===== src/rtl/ex_muldiv_unit.sv =====
// Iterative RV32M multiply/divide unit for the EX stage.
// Operands are reduced to magnitudes on accept. The unsigned core then runs
// shift-add multiply or restoring divide, and the FIX state restores the sign.
// Divide-by-zero and signed overflow bypass the core and finish after one cycle.
//
//   state | meaning
//   IDLE  | waiting for an M-extension op; accepts when valid_i && !flush_i
//   CALC  | BITS_PER_CYCLE multiply/divide steps per cycle, counter counts down to 1
//   FIX   | sign correction, result_o/rd_o registered
//   DONE  | valid_o high for one cycle, pipeline released
module ex_muldiv_unit #(
  parameter int XLEN           = 32,
  parameter int BITS_PER_CYCLE = 1   // 1, 2 or 4; must divide XLEN
) (
  input  logic            clk,
  input  logic            rst,
  input  logic            valid_i,
  input  logic [2:0]      op_i,
  input  logic [XLEN-1:0] a_i,
  input  logic [XLEN-1:0] b_i,
  input  logic [4:0]      rd_i,
  input  logic            flush_i,
  output logic            stall_o,
  output logic            valid_o,
  output logic [XLEN-1:0] result_o,
  output logic [4:0]      rd_o
);

  localparam int ITER = XLEN / BITS_PER_CYCLE;
  localparam int CW   = $clog2(ITER + 1);
  localparam logic [XLEN-1:0] MIN_VAL = {1'b1, {(XLEN-1){1'b0}}};

  typedef enum logic [1:0] {S_IDLE, S_CALC, S_FIX, S_DONE} state_t;

  state_t            r_state;
  logic [CW-1:0]     r_cnt;
  logic [2:0]        r_op;
  logic [4:0]        r_rd;
  logic              r_neg;
  logic [XLEN-1:0]   r_hi;
  logic [XLEN-1:0]   r_lo;
  logic [XLEN-1:0]   r_b;
  logic [XLEN-1:0]   r_result;
  logic [4:0]        r_rd_o;
  logic              r_valid;

  logic              w_a_sgn;
  logic              w_b_sgn;
  logic [XLEN-1:0]   w_a_mag;
  logic [XLEN-1:0]   w_b_mag;
  logic              w_neg;
  logic              w_div0;
  logic              w_ovf;
  logic [XLEN-1:0]   w_spec_res;
  logic [XLEN-1:0]   w_hi;
  logic [XLEN-1:0]   w_lo;
  logic [XLEN:0]     w_sum;
  logic [XLEN:0]     w_sh;
  logic [2*XLEN-1:0] w_prod;
  logic [2*XLEN-1:0] w_prod_s;
  logic [XLEN-1:0]   w_fix;

  // Accept-time decode: signedness of each operand, magnitudes, result sign, special cases
  always_comb begin
    // MUL low half is sign-agnostic, so it runs unsigned
    w_a_sgn = a_i[XLEN-1] & (op_i[2] ? ~op_i[0] : (op_i[1:0] == 2'd1 || op_i[1:0] == 2'd2));
    w_b_sgn = b_i[XLEN-1] & (op_i[2] ? ~op_i[0] : (op_i[1:0] == 2'd1));
    w_a_mag = w_a_sgn ? -a_i : a_i;
    w_b_mag = w_b_sgn ? -b_i : b_i;
    // remainder follows the dividend; product and quotient follow sign difference
    w_neg   = (op_i[2] && op_i[1]) ? w_a_sgn : (w_a_sgn ^ w_b_sgn);
    w_div0  = op_i[2] && (b_i == '0);
    w_ovf   = op_i[2] && !op_i[0] && (a_i == MIN_VAL) && (b_i == {XLEN{1'b1}});
    if (w_div0) w_spec_res = op_i[1] ? a_i : {XLEN{1'b1}};
    else        w_spec_res = op_i[1] ? '0 : MIN_VAL;
  end

  // One CALC cycle worth of unsigned steps; hi:lo is product or remainder:quotient
  always_comb begin
    w_hi  = r_hi;
    w_lo  = r_lo;
    w_sum = '0;
    w_sh  = '0;
    for (int i = 0; i < BITS_PER_CYCLE; i++) begin
      if (r_op[2]) begin
        w_sh = {w_hi, w_lo[XLEN-1]};
        w_lo = {w_lo[XLEN-2:0], 1'b0};
        if (w_sh >= {1'b0, r_b}) begin
          w_hi    = w_sh[XLEN-1:0] - r_b;
          w_lo[0] = 1'b1;
        end else begin
          w_hi = w_sh[XLEN-1:0];
        end
      end else begin
        w_sum = {1'b0, w_hi} + {1'b0, (w_lo[0] ? r_b : {XLEN{1'b0}})};
        w_hi  = w_sum[XLEN:1];
        w_lo  = {w_sum[0], w_lo[XLEN-1:1]};
      end
    end
  end

  // Sign correction and result selection applied in FIX
  always_comb begin
    w_prod   = {r_hi, r_lo};
    w_prod_s = r_neg ? -w_prod : w_prod;
    if (r_op[2])
      w_fix = r_op[1] ? (r_neg ? -r_hi : r_hi) : (r_neg ? -r_lo : r_lo);
    else
      w_fix = (r_op[1:0] == 2'd0) ? w_prod_s[XLEN-1:0] : w_prod_s[2*XLEN-1:XLEN];
  end

  // Control FSM with datapath registers and registered result beat
  always_ff @(posedge clk or posedge rst) begin
    if (rst) begin
      r_state  <= S_IDLE;
      r_cnt    <= '0;
      r_op     <= '0;
      r_rd     <= '0;
      r_neg    <= 1'b0;
      r_hi     <= '0;
      r_lo     <= '0;
      r_b      <= '0;
      r_result <= '0;
      r_rd_o   <= '0;
      r_valid  <= 1'b0;
    end else begin
      r_valid <= 1'b0;
      case (r_state)
        S_IDLE: begin
          if (valid_i && !flush_i) begin
            r_op  <= op_i;
            r_rd  <= rd_i;
            r_neg <= w_neg;
            r_hi  <= '0;
            r_lo  <= w_a_mag;
            r_b   <= w_b_mag;
            if (w_div0 || w_ovf) begin
              r_result <= w_spec_res;
              r_rd_o   <= rd_i;
              r_valid  <= 1'b1;
              r_state  <= S_DONE;
            end else begin
              r_cnt   <= CW'(ITER);
              r_state <= S_CALC;
            end
          end
        end
        S_CALC: begin
          if (flush_i) begin
            r_cnt   <= '0;
            r_state <= S_IDLE;
          end else begin
            r_hi  <= w_hi;
            r_lo  <= w_lo;
            r_cnt <= r_cnt - CW'(1);
            if (r_cnt == CW'(1)) r_state <= S_FIX;
          end
        end
        S_FIX: begin
          if (flush_i) begin
            r_state <= S_IDLE;
          end else begin
            r_result <= w_fix;
            r_rd_o   <= r_rd;
            r_valid  <= 1'b1;
            r_state  <= S_DONE;
          end
        end
        // the op in DONE is older than any redirect, so flush_i is ignored here
        S_DONE:  r_state <= S_IDLE;
        default: r_state <= S_IDLE;
      endcase
    end
  end

  // Stall covers the accept cycle and the whole iteration; released in DONE
  always_comb begin
    stall_o = !rst && (((r_state == S_IDLE) && valid_i && !flush_i) ||
                       (r_state == S_CALC) || (r_state == S_FIX));
  end

  assign valid_o  = r_valid;
  assign result_o = r_result;
  assign rd_o     = r_rd_o;

endmodule


===== config.mk =====
export PLATFORM = asap7
export DESIGN_NAME = ex_muldiv_unit
export DESIGN_NICKNAME = d
export VERILOG_FILES = /design/src/rtl/ex_muldiv_unit.sv
export SDC_FILE = /design/constraint.sdc
export NUM_CORES = 1
export LEC_CHECK = 0
export BUFFER_PORTS_ARGS = -buffer_cell BUFx2_ASAP7_75t_R
export CELL_PAD_IN_SITES_DETAIL_PLACEMENT = 0
export CELL_PAD_IN_SITES_GLOBAL_PLACEMENT = 1
export CORE_ASPECT_RATIO = 0.7
export CORE_MARGIN = 1.5
export CORE_UTILIZATION = 45
export CORNER = BC
export CTS_CLUSTER_DIAMETER = 40
export DETAILED_ROUTE_END_ITERATION = 7
export PLACE_DENSITY_LB_ADDON = 0.1
export SYNTH_ARGS = -nofsm -noshare
export SYNTH_HDL_FRONTEND = slang
export SYNTH_SLANG_ARGS = --single-unit

===== constraint.sdc =====
# times in ps, capacitances in fF
create_clock -name clk -period 560 [get_ports clk]
set_input_delay 84 -clock clk [delete_from_list [all_inputs] [get_ports clk]]
set_output_delay 84 -clock clk [all_outputs]
set_load 2 [all_outputs]

==> Yosys cells after proc, flatten, opt, wreduce, memory -nomap -nowiden <==
Index checks and enable logic that the tools add are counted.
W data, S select, Z words.
{ "op_classes": {"addsub": 8, "n_lt_le_gt_ge": 1, "n_eq_ne": 14, "n_reduce_logical": 26, "bitwise_logic": 4, "muxes": 47} }
{ "ops": {"columns": ["op", "count"], "rows": [
  ["$mux W32", 21],
  ["$pmux W32 S2", 3],
  ["$neg A32 Y32", 4],
  ["$eq A32 B32 Y1 const B", 2],
  ["$mux W64", 1],
  ["$neg A64 Y64", 1],
  ["$add A32 B32 Y33", 1],
  ["$ge A33 B32 Y1", 1],
  ["$logic_not A32 Y1", 1],
  ["$sub A32 B32 Y32", 1],
  ["$mux W6", 3],
  ["$mux W5", 3],
  ["$pmux W6 S2", 1],
  ["$mux W2", 5],
  ["$ne A2 B2 Y1 const B", 5],
  ["$pmux W5 S2", 1],
  ["$logic_and A1 B1 Y1", 9],
  ["$pmux W2 S4", 1],
  ["$mux W1", 7],
  ["$eq A2 B2 Y1 const B", 3],
  ["$eq A6 B1 Y1 const B", 1],
  ["$reduce_and A3 Y1", 2],
  ["$sub A6 B1 Y6 const B", 1],
  ["$eq A2 B1 Y1 const B", 2],
  ["other kinds (11)", 20]
]} }
{ "totals": {"ff_bits": 151, "output_inout_bits": 39, "in_bits": 76, "elab_cells": 111} }

==> Longest topological paths before layout <==
Gate-level depths: netlist of run 1.
{ "depth": {"ltp_word": 8, "ltp_mapped": 19, "depth_no_buf": 12} }

==> Least setup slack after synthesis of run 1 <==
Ideal clock, no wire load.
{ "synth_path": {"path_kind": "input to output", "startpoint": "input rst", "endpoint": "output stall_o", "path_buffers": 0, "arrival_ps": 475.5, "cell_stages": 3, "setup_slack_ps": 0.5, "path_cell_list": "INVx1 > OA21x2 > OA21x2"} }
{ "synth_between": {"elab_chain_len": 2} }
{ "synth_rtl": {"columns": ["element", "line_no", "rtl"], "rows": [
  ["start, declared", "16", "input logic rst,"],
  ["$logic_not A1 Y1", "178", "stall_o = !rst && (((r_state == S_IDLE) && valid_i && !flush_i) ||"],
  ["$logic_and A1 B1 Y1", "178", null],
  ["end, declared", "23", "output logic stall_o,"]
]} }
Every way passes these cells.

==> Final worst setup path of run 1 <==
{ "layout_path": {"startpoint": "register r_lo[0]", "endpoint": "register r_hi[29]"} }
{ "layout_between": {"elab_chain_len": 5} }
{ "layout_rtl": {"columns": ["element", "line_no", "rtl"], "rows": [
  ["start, declared", "41", "logic [XLEN-1:0] r_lo;"],
  ["start signal, assigned", "135", "r_lo <= w_a_mag;"],
  ["start signal, assigned", "154", "r_lo <= w_lo;"],
  ["$mux W32", "95", "w_sum = {1'b0, w_hi} + {1'b0, (w_lo[0] ? r_b : {XLEN{1'b0}})};"],
  ["$add A32 B32 Y33", "95", null],
  ["$mux W32", "85", "if (r_op[2]) begin"],
  ["$mux W32", "149", "if (flush_i) begin"],
  ["$pmux W32 S2", "128", "case (r_state)"],
  ["end signal, assigned", "153", "r_hi <= w_hi;"],
  ["end, declared", "40", "logic [XLEN-1:0] r_hi;"]
]} }
Every way passes these cells. The select of a mux whose other input is x is not followed.
A chain may end at the register's enable or synchronous reset.

==> metrics.yaml, run 1 <==
cts:
  cts.path.max_buffers: 2
  cts_resized: 0
  h-tree-depth: 4
  worst_setup_hold_path_clk_slew_ps: 11
  cts_setup_buffers: 0
  ctsRootBufferMaster: "BUFx8_ASAP7_75t_R"
  cts_tree: "built"
  tritoncts_num_sinks: 151
  worstSkewPairLatency_ps: 70
  cts_hold_buffers: 0
  numCtsBuffers: 17
synth:
  post_synth_inst_count: 2278
  synthFlopType: "DFFASRHQNx1_ASAP7_75t_R"
  synth_top_area_share: 0.207
  synth.area.top_cells: "DFFASRHQNx1_ASAP7_75t_R, XNOR2x2_ASAP7_75t_R, AO21x1_ASAP7_75t_R"
  synth.lib_cells_used.distinct: 43
  yosysSeqAreaShare: 0.207
  synthesis.area_um2: 276
  syn_area_per_cell_um2: 0.121
  synth_seq_cells: 151
  asyncSetResetFlopFracSynth: 1.00
  yosysWarnings: 1
  synth_largest_area_cell: "DFFASRHQNx1_ASAP7_75t_R"
routing:
  wl_mm: 9.12
  drt-pass1-iter-count: 7
  drt_drc_violations_left: 0
  drt.antenna.violating_nets: 0
  via_per_inst: 9.22
  detailroute.via_count: 23988
  drt_first_iter_violations: 722
  wl_per_cell_um: 3.51
sta:
  fin_skew_ps: 11.9
  final.period_utilization: 0.807
  finalHoldViolations: 0
  final_period_minus_worst_setup_slack_ps: 452
  finalSetupViolations: 0
  worstMarginPinSlew_ps: 216
  grt_setup_unrepaired: "false"
  relative_slew_slack: 0.327
  fin_tns_setup_ps: 0
  clock.fmax_ghz: 2.21
  timing.final.max_slew_violations: 0
global_routing:
  grt.overflow.total: 0
  grt_first_pass_wirelength_mm: 12.8
  grt_pass1_vias: 19559
  largest_net_degree_at_the_start_of_global_routing: 73
  track_usage: 0.137
cells_and_area:
  design_area_um2: 293
  layout-drive-gt1-share: 0.421
  syn2layout_area_growth_pct: 6.14
  antenna_cells_inserted: 0
  fin_nets: 2477
  fillers: 3276
worst_setup_path:
  worstSetupStartpointType: "register"
  worst_setup_path_end_kind: "register"
  critical_path_required_ps: 607
  critical_path_class: "reg -> reg"
  critical_path_peak_fanout: 43
  data_arrival_time_of_the_critical_path_ps: 500
power:
  peakVddDrop_uv: 5960
  design_power_total_w: 0.00487
  power_leakage_nw: 192
  pwr_density_cell_nw_per_um2: 16600
place:
  dpl-instance-area_um2: 285
  routabilityCongestion: 0.637
  detailedPlacementHpwl_mm: 6.84
  placement.io_buffers: 114
status:
  status: "complete, no violations"
floorplan:
  floorplan.die.width_um: 32.6
  design.portCount: 115
  initial_utilization: 0.455
  core-area_um2: 606
  floorplan.die_area_um2: 773
  die_span_in_y_um: 23.7
  rows: 76
worst_hold_path:
  hold_class: "in -> async"
flow_run:
  maxCapViolCount: 0
## kinds of logic after synthesis
| group | after synthesis | share of synthesized area |
|---|---|---|
| flip-flops | 151 | 0.207 |
| adder cells (fa/ha/maj) | 37 | 0.0181 |
| AO/OA/AOI/OAI | 732 | 0.294 |
| XOR/XNOR | 280 | 0.163 |
| other | 1 | 0.000158 |
| AND/OR/NAND/NOR | 724 | 0.241 |
| buffers and inverters | 353 | 0.0770 |
## synth_stat cells, types with 16 or more instances
| cell type | n |
|---|---|
| INVx1_ASAP7_75t_R | 157 |
| OA211x2_ASAP7_75t_R | 85 |
| AOI21x1_ASAP7_75t_R | 48 |
| OR3x1_ASAP7_75t_R | 96 |
| AND3x1_ASAP7_75t_R | 80 |
| AO21x1_ASAP7_75t_R | 261 |
| OA21x2_ASAP7_75t_R | 149 |
| OAI21x1_ASAP7_75t_R | 42 |
| XNOR2x2_ASAP7_75t_R | 247 |
| NOR2x1_ASAP7_75t_R | 54 |
| OR4x1_ASAP7_75t_R | 46 |
| NAND2x1_ASAP7_75t_R | 120 |
| AND2x2_ASAP7_75t_R | 163 |
| BUFx2_ASAP7_75t_R | 193 |
| DFFASRHQNx1_ASAP7_75t_R | 151 |
| AO22x1_ASAP7_75t_R | 16 |
| OR2x2_ASAP7_75t_R | 63 |
| AND4x1_ASAP7_75t_R | 64 |
| MAJx2_ASAP7_75t_R | 35 |
| XOR2x2_ASAP7_75t_R | 33 |
| AO221x1_ASAP7_75t_R | 34 |
| AO32x1_ASAP7_75t_R | 30 |
## flip-flops by register name, indices dropped and copies added (netlist names)
| register | flops |
|---|---|
| r_b | 32 |
| r_cnt | 6 |
| r_hi | 32 |
| r_lo | 32 |
| r_neg | 1 |
| r_op | 3 |
| r_rd | 5 |
| r_state | 2 |
| rd_o | 5 |
| result_o | 32 |
| valid_o | 1 |
## area by class of cell
cell class	count	area, µm²	area share
well taps	191	5.57	0.0190
clock inverters	10	1.39	0.00473
flip-flops and latches	151	57.2	0.195
inverters	157	6.90	0.0235
repair buffers	148	11.5	0.0393
tie cells	151	6.60	0.0225
multi-input cells	1773	198	0.674
clock buffers	22	6.25	0.0213
## layer usage
metal / track usage / share of wire / up-vias / wire [µm]
M7: 0 / 0 / - / 0
M6: 0 / 0.00044 / 0 / 4
M5: 0.0250 / 0.023 / 10 / 211
M4: 0.0843 / 0.18 / 207 / 1600
M3: 0.218 / 0.40 / 2115 / 3620
M2: 0.350 / 0.40 / 13476 / 3690
M1: - / - / 8180 / -
## final timing paths
path | start | to | slack, ps | cells past startpoint
setup / recovery | r_lo[0]$_DFFE_PP0P_ | r_hi[29]$_DFFE_PP0P_ | 108 | 11
hold / removal | rst | r_hi[7]$_DFFE_PP0P_ | 27 | 2
setup reg to reg | r_lo[0]$_DFFE_PP0P_ | r_hi[29]$_DFFE_PP0P_ | 108 | 11
hold reg to reg | result_o[6]$_DFFE_PP0P_ | result_o[6]$_DFFE_PP0P_ | 39 | 1
max in group asynchronous | rst | r_b[30]$_DFFE_PP0P_ | 351 | 4
min in group clk | rd_i[2] | r_rd[2]$_DFFE_PP0P_ | 35 | 2
## per-stage QoR
step,hold slack (ps),utilization,instances,setup slack (ps)
global placement,38.4,0.471,2571,95.7
CTS,26.0,0.483,2603,134
floorplan,36.9,-,2428,0.489
detailed placement,38.4,0.471,2571,90.2
global route,26.3,0.483,2603,115
finish,27.4,0.483,2603,108
## worst max-delay path, stage by stage, from the launching register on
cell	delay, ps
DFFASRHQNx1_ASAP7_75t_R	81
BUFx3_ASAP7_75t_R	43
BUFx6f_ASAP7_75t_R	36
OR5x1_ASAP7_75t_R	43
AO32x1_ASAP7_75t_R	23
AO21x1_ASAP7_75t_R	19
MAJx2_ASAP7_75t_R	22
MAJx2_ASAP7_75t_R	19
OA22x2_ASAP7_75t_R	22
OA22x2_ASAP7_75t_R	21
XOR2x2_ASAP7_75t_R	24
AO222x2_ASAP7_75t_R	19
## cell usage in the layout (no fill, tap or decap), types with 80 or more instances in the layout
master                   count
NAND2x1_ASAP7_75t_R        120
AND2x2_ASAP7_75t_R         163
OA211x2_ASAP7_75t_R         85
TIEHIx1_ASAP7_75t_R        151
OA21x2_ASAP7_75t_R         149
AO21x1_ASAP7_75t_R         261
INVx1_ASAP7_75t_R          156
DFFASRHQNx1_ASAP7_75t_R    151
AND3x1_ASAP7_75t_R          80
BUFx2_ASAP7_75t_R          115
XNOR2x2_ASAP7_75t_R        247
OR3x1_ASAP7_75t_R           95
## report_power, final
group | total (W) | internal (W) | leakage [nW] | switching, W
Sequential | 0.000922 | 0.000566 | 17.3 | 0.000355
Combinational | 0.00340 | 0.00186 | 168 | 0.00153
Clock | 0.000550 | 0.000334 | 7.01 | 0.000216
Total | 0.00487 | 0.00276 | 192 | 0.00210
(Power assumes the default switching activity.)
==> run 2: changes to the inputs <==
clock period = 410 ps   (was 560 ps; I/O delays follow)
==> metrics.yaml, run 2 (same netlist as run 1, synthesis figures left out) <==
status:
  status: "finished, violations left"
  failed_checks: "setup timing"
worst_setup_path:
  critical_path_required_ps: 466
  worstSetupStartpointType: "register"
  cp_common_cell: "AO21x1_ASAP7_75t_R"
  worst_path_dominant_cell_family: "compound AO/OA/AOI/OAI gates"
  critical_path_class: "reg -> reg"
  worstReg2RegEnd: "r_hi[28]$_DFFE_PP0P_"
  worst-path-buf-inv: 2
  reg2reg_setup_slack_ps: -2
  critical_path_peak_fanout: 56
  data_arrival_time_of_the_critical_path_ps: 468
  crit_path_cell_trace: "BUFx6f > BUFx3 > OR5x1 > AO33x2 > OR2x2 > AO21x1 > AO21x1 > AO21x1 > OAI22x1 > XNOR2x2 > AO222x2"
  crit-reg2reg-launch: "r_lo[0]$_DFFE_PP0P_"
  worst_setup_path_end_kind: "register"
  delay_contributed_by_the_slowest_stage_of_the_critical_path_ps: 54
  cpMaxStageDelayCell: "DFFASRHQNx1_ASAP7_75t_R"
  worstRegToRegCells: 11
sta:
  fin_worst_hold_slack_ps: 9.67
  final.period_utilization: 1.00
  grt_setup_unrepaired: "false"
  finalSetupViolations: 1
  relative_slew_slack: 0.344
  worstMarginPinSlew_ps: 210
  final_period_minus_worst_setup_slack_ps: 412
  clock.fmax_ghz: 2.43
  fin_skew_ps: 7.94
  timing.final.max_slew_violations: 0
  final_critical_path_setup_slack_ps: -1.59
  fin_tns_setup_ps: -1.59
  finalHoldViolations: 0
routing:
  detailroute.via_count: 24286
  drt-pass1-iter-count: 4
  m3WireLength_mm: 3.76
  drt-m2-wl_mm: 3.78
  via_per_inst: 9.04
  drt_drc_violations_left: 0
  drt.antenna.violating_nets: 0
  m4WireLength_mm: 1.51
  wl_per_cell_um: 3.46
  drt_first_iter_violations: 724
  wl_mm: 9.30
place:
  dpl-instance-area_um2: 293
  placement.io_buffers: 114
  detailedPlacementHpwl_mm: 7.21
  routabilityCongestion: 0.656
worst_hold_path:
  min_from: "rd_i[0]"
  hold_class: "in -> reg"
  min_delay_path_depth: 2
  min_delay_worst_endpoint: "r_rd[0]$_DFFE_PP0P_"
cts:
  h-tree-depth: 4
  worst_setup_hold_path_clk_slew_ps: 13
  cts_resized: 0
  cts_setup_buffers: 0
  numCtsBuffers: 17
  cts.path.max_buffers: 2
  cts_tree: "built"
  cts_hold_buffers: 0
  worstSkewPairLatency_ps: 66
  ctsRootBufferMaster: "BUFx8_ASAP7_75t_R"
  tritoncts_num_sinks: 151
floorplan:
  initial_utilization: 0.455
  floorplan.die.width_um: 32.6
  rows: 76
  floorplan.die_area_um2: 773
  core-area_um2: 606
  die_span_in_y_um: 23.7
  design.portCount: 115
cells_and_area:
  fillers: 3323
  antenna_cells_inserted: 0
  design_area_um2: 302
  syn2layout_area_growth_pct: 9.49
  layout_commonest_cell: "AO21x1_ASAP7_75t_R"
  layout-drive-gt1-share: 0.441
  fin_nets: 2561
  finalCoreUtilization: 0.499
  mostFrequentLayoutCells: "AO21x1_ASAP7_75t_R, XNOR2x2_ASAP7_75t_R, AND2x2_ASAP7_75t_R, INVx1_ASAP7_75t_R"
global_routing:
  largest_net_degree_at_the_start_of_global_routing: 69
  grt_first_pass_wirelength_mm: 13.1
  track_usage: 0.140
  grt_pass1_vias: 20322
  grt.overflow.total: 0
flow_run:
  maxCapViolCount: 0
power:
  peakVddDrop_uv: 8800
  pwr_density_cell_nw_per_um2: 22400
  power_leakage_nw: 200
[run 2: cell types whose count changed in the layout (fill, tap and decap cells not counted), sizes merged]
cell	change
BUF	+79
INV	-3
CKINVDC	+8
[run 2: worst reg2reg max path, stage by stage (launching register included)]
cell and delay (ps):
DFFASRHQNx1_ASAP7_75t_R 54, BUFx6f_ASAP7_75t_R 30, BUFx3_ASAP7_75t_R 79, OR5x1_ASAP7_75t_R 40, AO33x2_ASAP7_75t_R 33, OR2x2_ASAP7_75t_R 17
AO21x1_ASAP7_75t_R 24, AO21x1_ASAP7_75t_R 28, AO21x1_ASAP7_75t_R 25, OAI22x1_ASAP7_75t_R 14, XNOR2x2_ASAP7_75t_R 28, AO222x2_ASAP7_75t_R 29
[run 2: layout make-up]
class,count,area (µm²),area share
tie,151,6.60,0.0219
inverter,157,6.90,0.0228
clock inverter,15,3.81,0.0126
timing repair buffer,232,19.3,0.0638
tap,191,5.57,0.0184
clock buffer,17,5.31,0.0176
sequential,151,57.2,0.189
multi-input combinational,1773,198,0.654
[run 2: worst max-delay path by stage]
stage | to | cells past startpoint | from
after floorplan | r_hi[29]$_DFFE_PP0P_ | 19 | r_lo[0]$_DFFE_PP0P_
after global placement | result_o[14]$_DFFE_PP0P_ | 11 | a_i[4]
after detailed placement | result_o[14]$_DFFE_PP0P_ | 11 | a_i[4]
after CTS | r_hi[28]$_DFFE_PP0P_ | 11 | r_lo[0]$_DFFE_PP0P_
after global routing | r_hi[28]$_DFFE_PP0P_ | 11 | r_lo[0]$_DFFE_PP0P_
final | r_hi[28]$_DFFE_PP0P_ | 11 | r_lo[0]$_DFFE_PP0P_
[run 2: per-stage QoR]
step / total power [W] / cells / setup WS [ps]
detailed placement: 0.00596 / 2655 / 13.8
finish: 0.00677 / 2687 / -1.59
CTS: 0.00671 / 2687 / 23.9
global route: 0.00696 / 2687 / 0.228
floorplan: 0.00528 / 2428 / 0.993
global placement: 0.00595 / 2655 / 16.6
[run 2: layer usage]
metal,track usage,part of all wire,up-vias
M2,0.360,0.41,13659
M3,0.232,0.40,2075
M7,0,0,-
M1,-,-,8348
M4,0.0753,0.16,192
M5,0.0220,0.021,12
M6,0.00607,0.0058,0
[run 2: power by group]
group / internal (W) / leakage (nW) / total (W) / switching [W]
logic: 0.00264 / 176 / 0.00497 / 0.00233
registers: 0.000772 / 17.3 / 0.00106 / 0.000289
clock network: 0.000410 / 6.85 / 0.000738 / 0.000328
total: 0.00382 / 200 / 0.00677 / 0.00295
==> run 3: changes to the inputs <==
GPL_TIMING_DRIVEN = 0   (was unset)
==> metrics.yaml, run 3 (same netlist as run 1, synthesis figures left out) <==
cts:
  worst_setup_hold_path_clk_slew_ps: 13
  h-tree-depth: 4
  cts.path.max_buffers: 2
  tritoncts_num_sinks: 151
  numCtsBuffers: 17
  ctsRootBufferMaster: "BUFx8_ASAP7_75t_R"
  worstSkewPairLatency_ps: 71
  cts_tree: "built"
cells_and_area:
  fillers: 3321
  multi_input_gate_area_um2: 198
  seqCellArea_um2: 57.2
  syn2layout_area_growth_pct: 11.2
  layout_commonest_cell: "BUFx2_ASAP7_75t_R"
  layout-drive-gt1-share: 0.459
  fin_nets: 2646
  mostFrequentLayoutCells: "BUFx2_ASAP7_75t_R, AO21x1_ASAP7_75t_R, XNOR2x2_ASAP7_75t_R, AND2x2_ASAP7_75t_R, INVx1_ASAP7_75t_R"
  finalCoreUtilization: 0.506
  antenna_cells_inserted: 0
flow_run:
  maxCapViolCount: 0
floorplan:
  core-area_um2: 606
  floorplan.die_area_um2: 773
  design.portCount: 115
  die_span_in_y_um: 23.7
  initial_utilization: 0.455
  rows: 76
  floorplan.die.width_um: 32.6
global_routing:
  grt_first_pass_wirelength_mm: 13.9
  global_route.usage.m3: 0.246
  globalRoute.busiestLayer: "M2"
  grt.overflow.total: 0
  grt_pass1_vias: 21082
  largest_net_degree_at_the_start_of_global_routing: 55
  globalRoutem4Util: 0.0967
  grt_util_m2: 0.373
  track_usage: 0.151
routing:
  via_per_inst: 9.21
  m3WireLength_mm: 4.00
  m4WireLength_mm: 1.92
  drt_drc_violations_left: 0
  wl_per_cell_um: 3.64
  detailroute.via_count: 25530
  drt_first_iter_violations: 725
  drt-pass1-iter-count: 4
  drt-m2-wl_mm: 3.87
  drt.antenna.violating_nets: 0
  wl_mm: 10.1
sta:
  final_period_minus_worst_setup_slack_ps: 400
  timing.final.max_slew_violations: 0
  finalHoldViolations: 0
  final.period_utilization: 0.976
  clock.fmax_ghz: 2.50
  finalSetupViolations: 0
  grt_setup_unrepaired: "false"
  fin_worst_hold_slack_ps: 7.47
  relative_slew_slack: 0.590
  worstMarginPinSlew_ps: 131
  fin_skew_ps: 14.7
worst_setup_path:
  worst_setup_path_end_kind: "register"
  worstSetupStartpointType: "register"
  reg2reg_setup_slack_ps: 10
  data_arrival_time_of_the_critical_path_ps: 452
  critical_path_class: "reg -> reg"
  critical_path_peak_fanout: 12
  critical_path_required_ps: 462
status:
  status: "complete, no violations"
power:
  peakVddDrop_uv: 7450
  power_leakage_nw: 202
  pwr_density_cell_nw_per_um2: 22300
place:
  routabilityCongestion: 0.678
  detailedPlacementHpwl_mm: 8.09
  placement.io_buffers: 114
worst_hold_path:
  hold_class: "in -> async"
## run 3: cell count changes in the layout (fill, tap and decap cells not counted), sizes merged
cell	change
CKINVDC	-3
BUF	+86
INV	+2
## run 3: critical path: stages (launching register included)
cell and delay [ps]:
DFFASRHQNx1_ASAP7_75t_R 52, BUFx6f_ASAP7_75t_R 23, BUFx16f_ASAP7_75t_R 21, OR3x1_ASAP7_75t_R 26, FAx1_ASAP7_75t_R 27, INVx1_ASAP7_75t_R 18
AO21x1_ASAP7_75t_R 18, AO221x1_ASAP7_75t_R 24, AO21x1_ASAP7_75t_R 19, AO21x2_ASAP7_75t_R 24, OA211x2_ASAP7_75t_R 31, OA22x2_ASAP7_75t_R 22
OA22x2_ASAP7_75t_R 21, XOR2x2_ASAP7_75t_R 24, AO222x2_ASAP7_75t_R 19
## run 3: path summary, 6_finish.rpt
check	startpoint	to	cells past startpoint
min	rst	r_hi[7]$_DFFE_PP0P_	3
min in group clk	valid_i	r_state[0]$_DFFE_PP0P_	2
max	r_lo[0]$_DFFE_PP0P_	r_hi[29]$_DFFE_PP0P_	14
min reg2reg	result_o[6]$_DFFE_PP0P_	result_o[6]$_DFFE_PP0P_	1
max reg2reg	r_lo[0]$_DFFE_PP0P_	r_hi[29]$_DFFE_PP0P_	14
max in group asynchronous	rst	rd_o[4]$_DFFE_PP0P_	5
## run 3: final cells by class
class / instances / share of cell area
buffer: 190 / 0.0465
timing repair buffer: 127 / 0.0334
tap: 191 / 0.0181
clock buffer: 18 / 0.0179
tie: 151 / 0.0215
multi-input combinational: 1773 / 0.644
clock inverter: 14 / 0.00998
sequential: 151 / 0.187
inverter: 157 / 0.0225
## run 3: repair_timing
| item | 4_1_cts | 5_1_grt |
|---|---|---|
| hold endpoints to repair | 6 | 0 |
| gates cloned | 0 | 2 |
| pin swaps | 1 | 5 |
| setup buffers | 2 | 2 |
| gates resized for setup | 1 | 2 |
| hold buffers | 4 | 0 |
| endpoints found under the setup margin | 12 | 8 |
## run 3: report_power, final
group / internal, W / switching [W]
logic: 0.00264 / 0.00253
registers: 0.000772 / 0.000182
clock network: 0.000422 / 0.000313
total: 0.00383 / 0.00302
## run 3: through the flow
stage | setup slack, ps | TNS (ps) | total power (W) | cell area (µm²) | instances
after floorplan | 0.993 | 0 | 0.00528 | 283 | 2428
after global placement | -58.2 | -1015 | 0.00602 | 297 | 2733
after detailed placement | -58.4 | -1061 | 0.00603 | 298 | 2736
after CTS | 5.67 | 0 | 0.00675 | 306 | 2770
after global routing | 0.255 | 0 | 0.00701 | 307 | 2772
final | 9.88 | 0 | 0.00685 | 307 | 2772
## run 3: routing by layer
layer | vias to the layer above | part of all wire
M1 | 8518 | -
M2 | 14236 | 0.38
M3 | 2470 | 0.40
M4 | 274 | 0.19
M5 | 32 | 0.022
M6 | 0 | 0.0071
M7 | - | 0
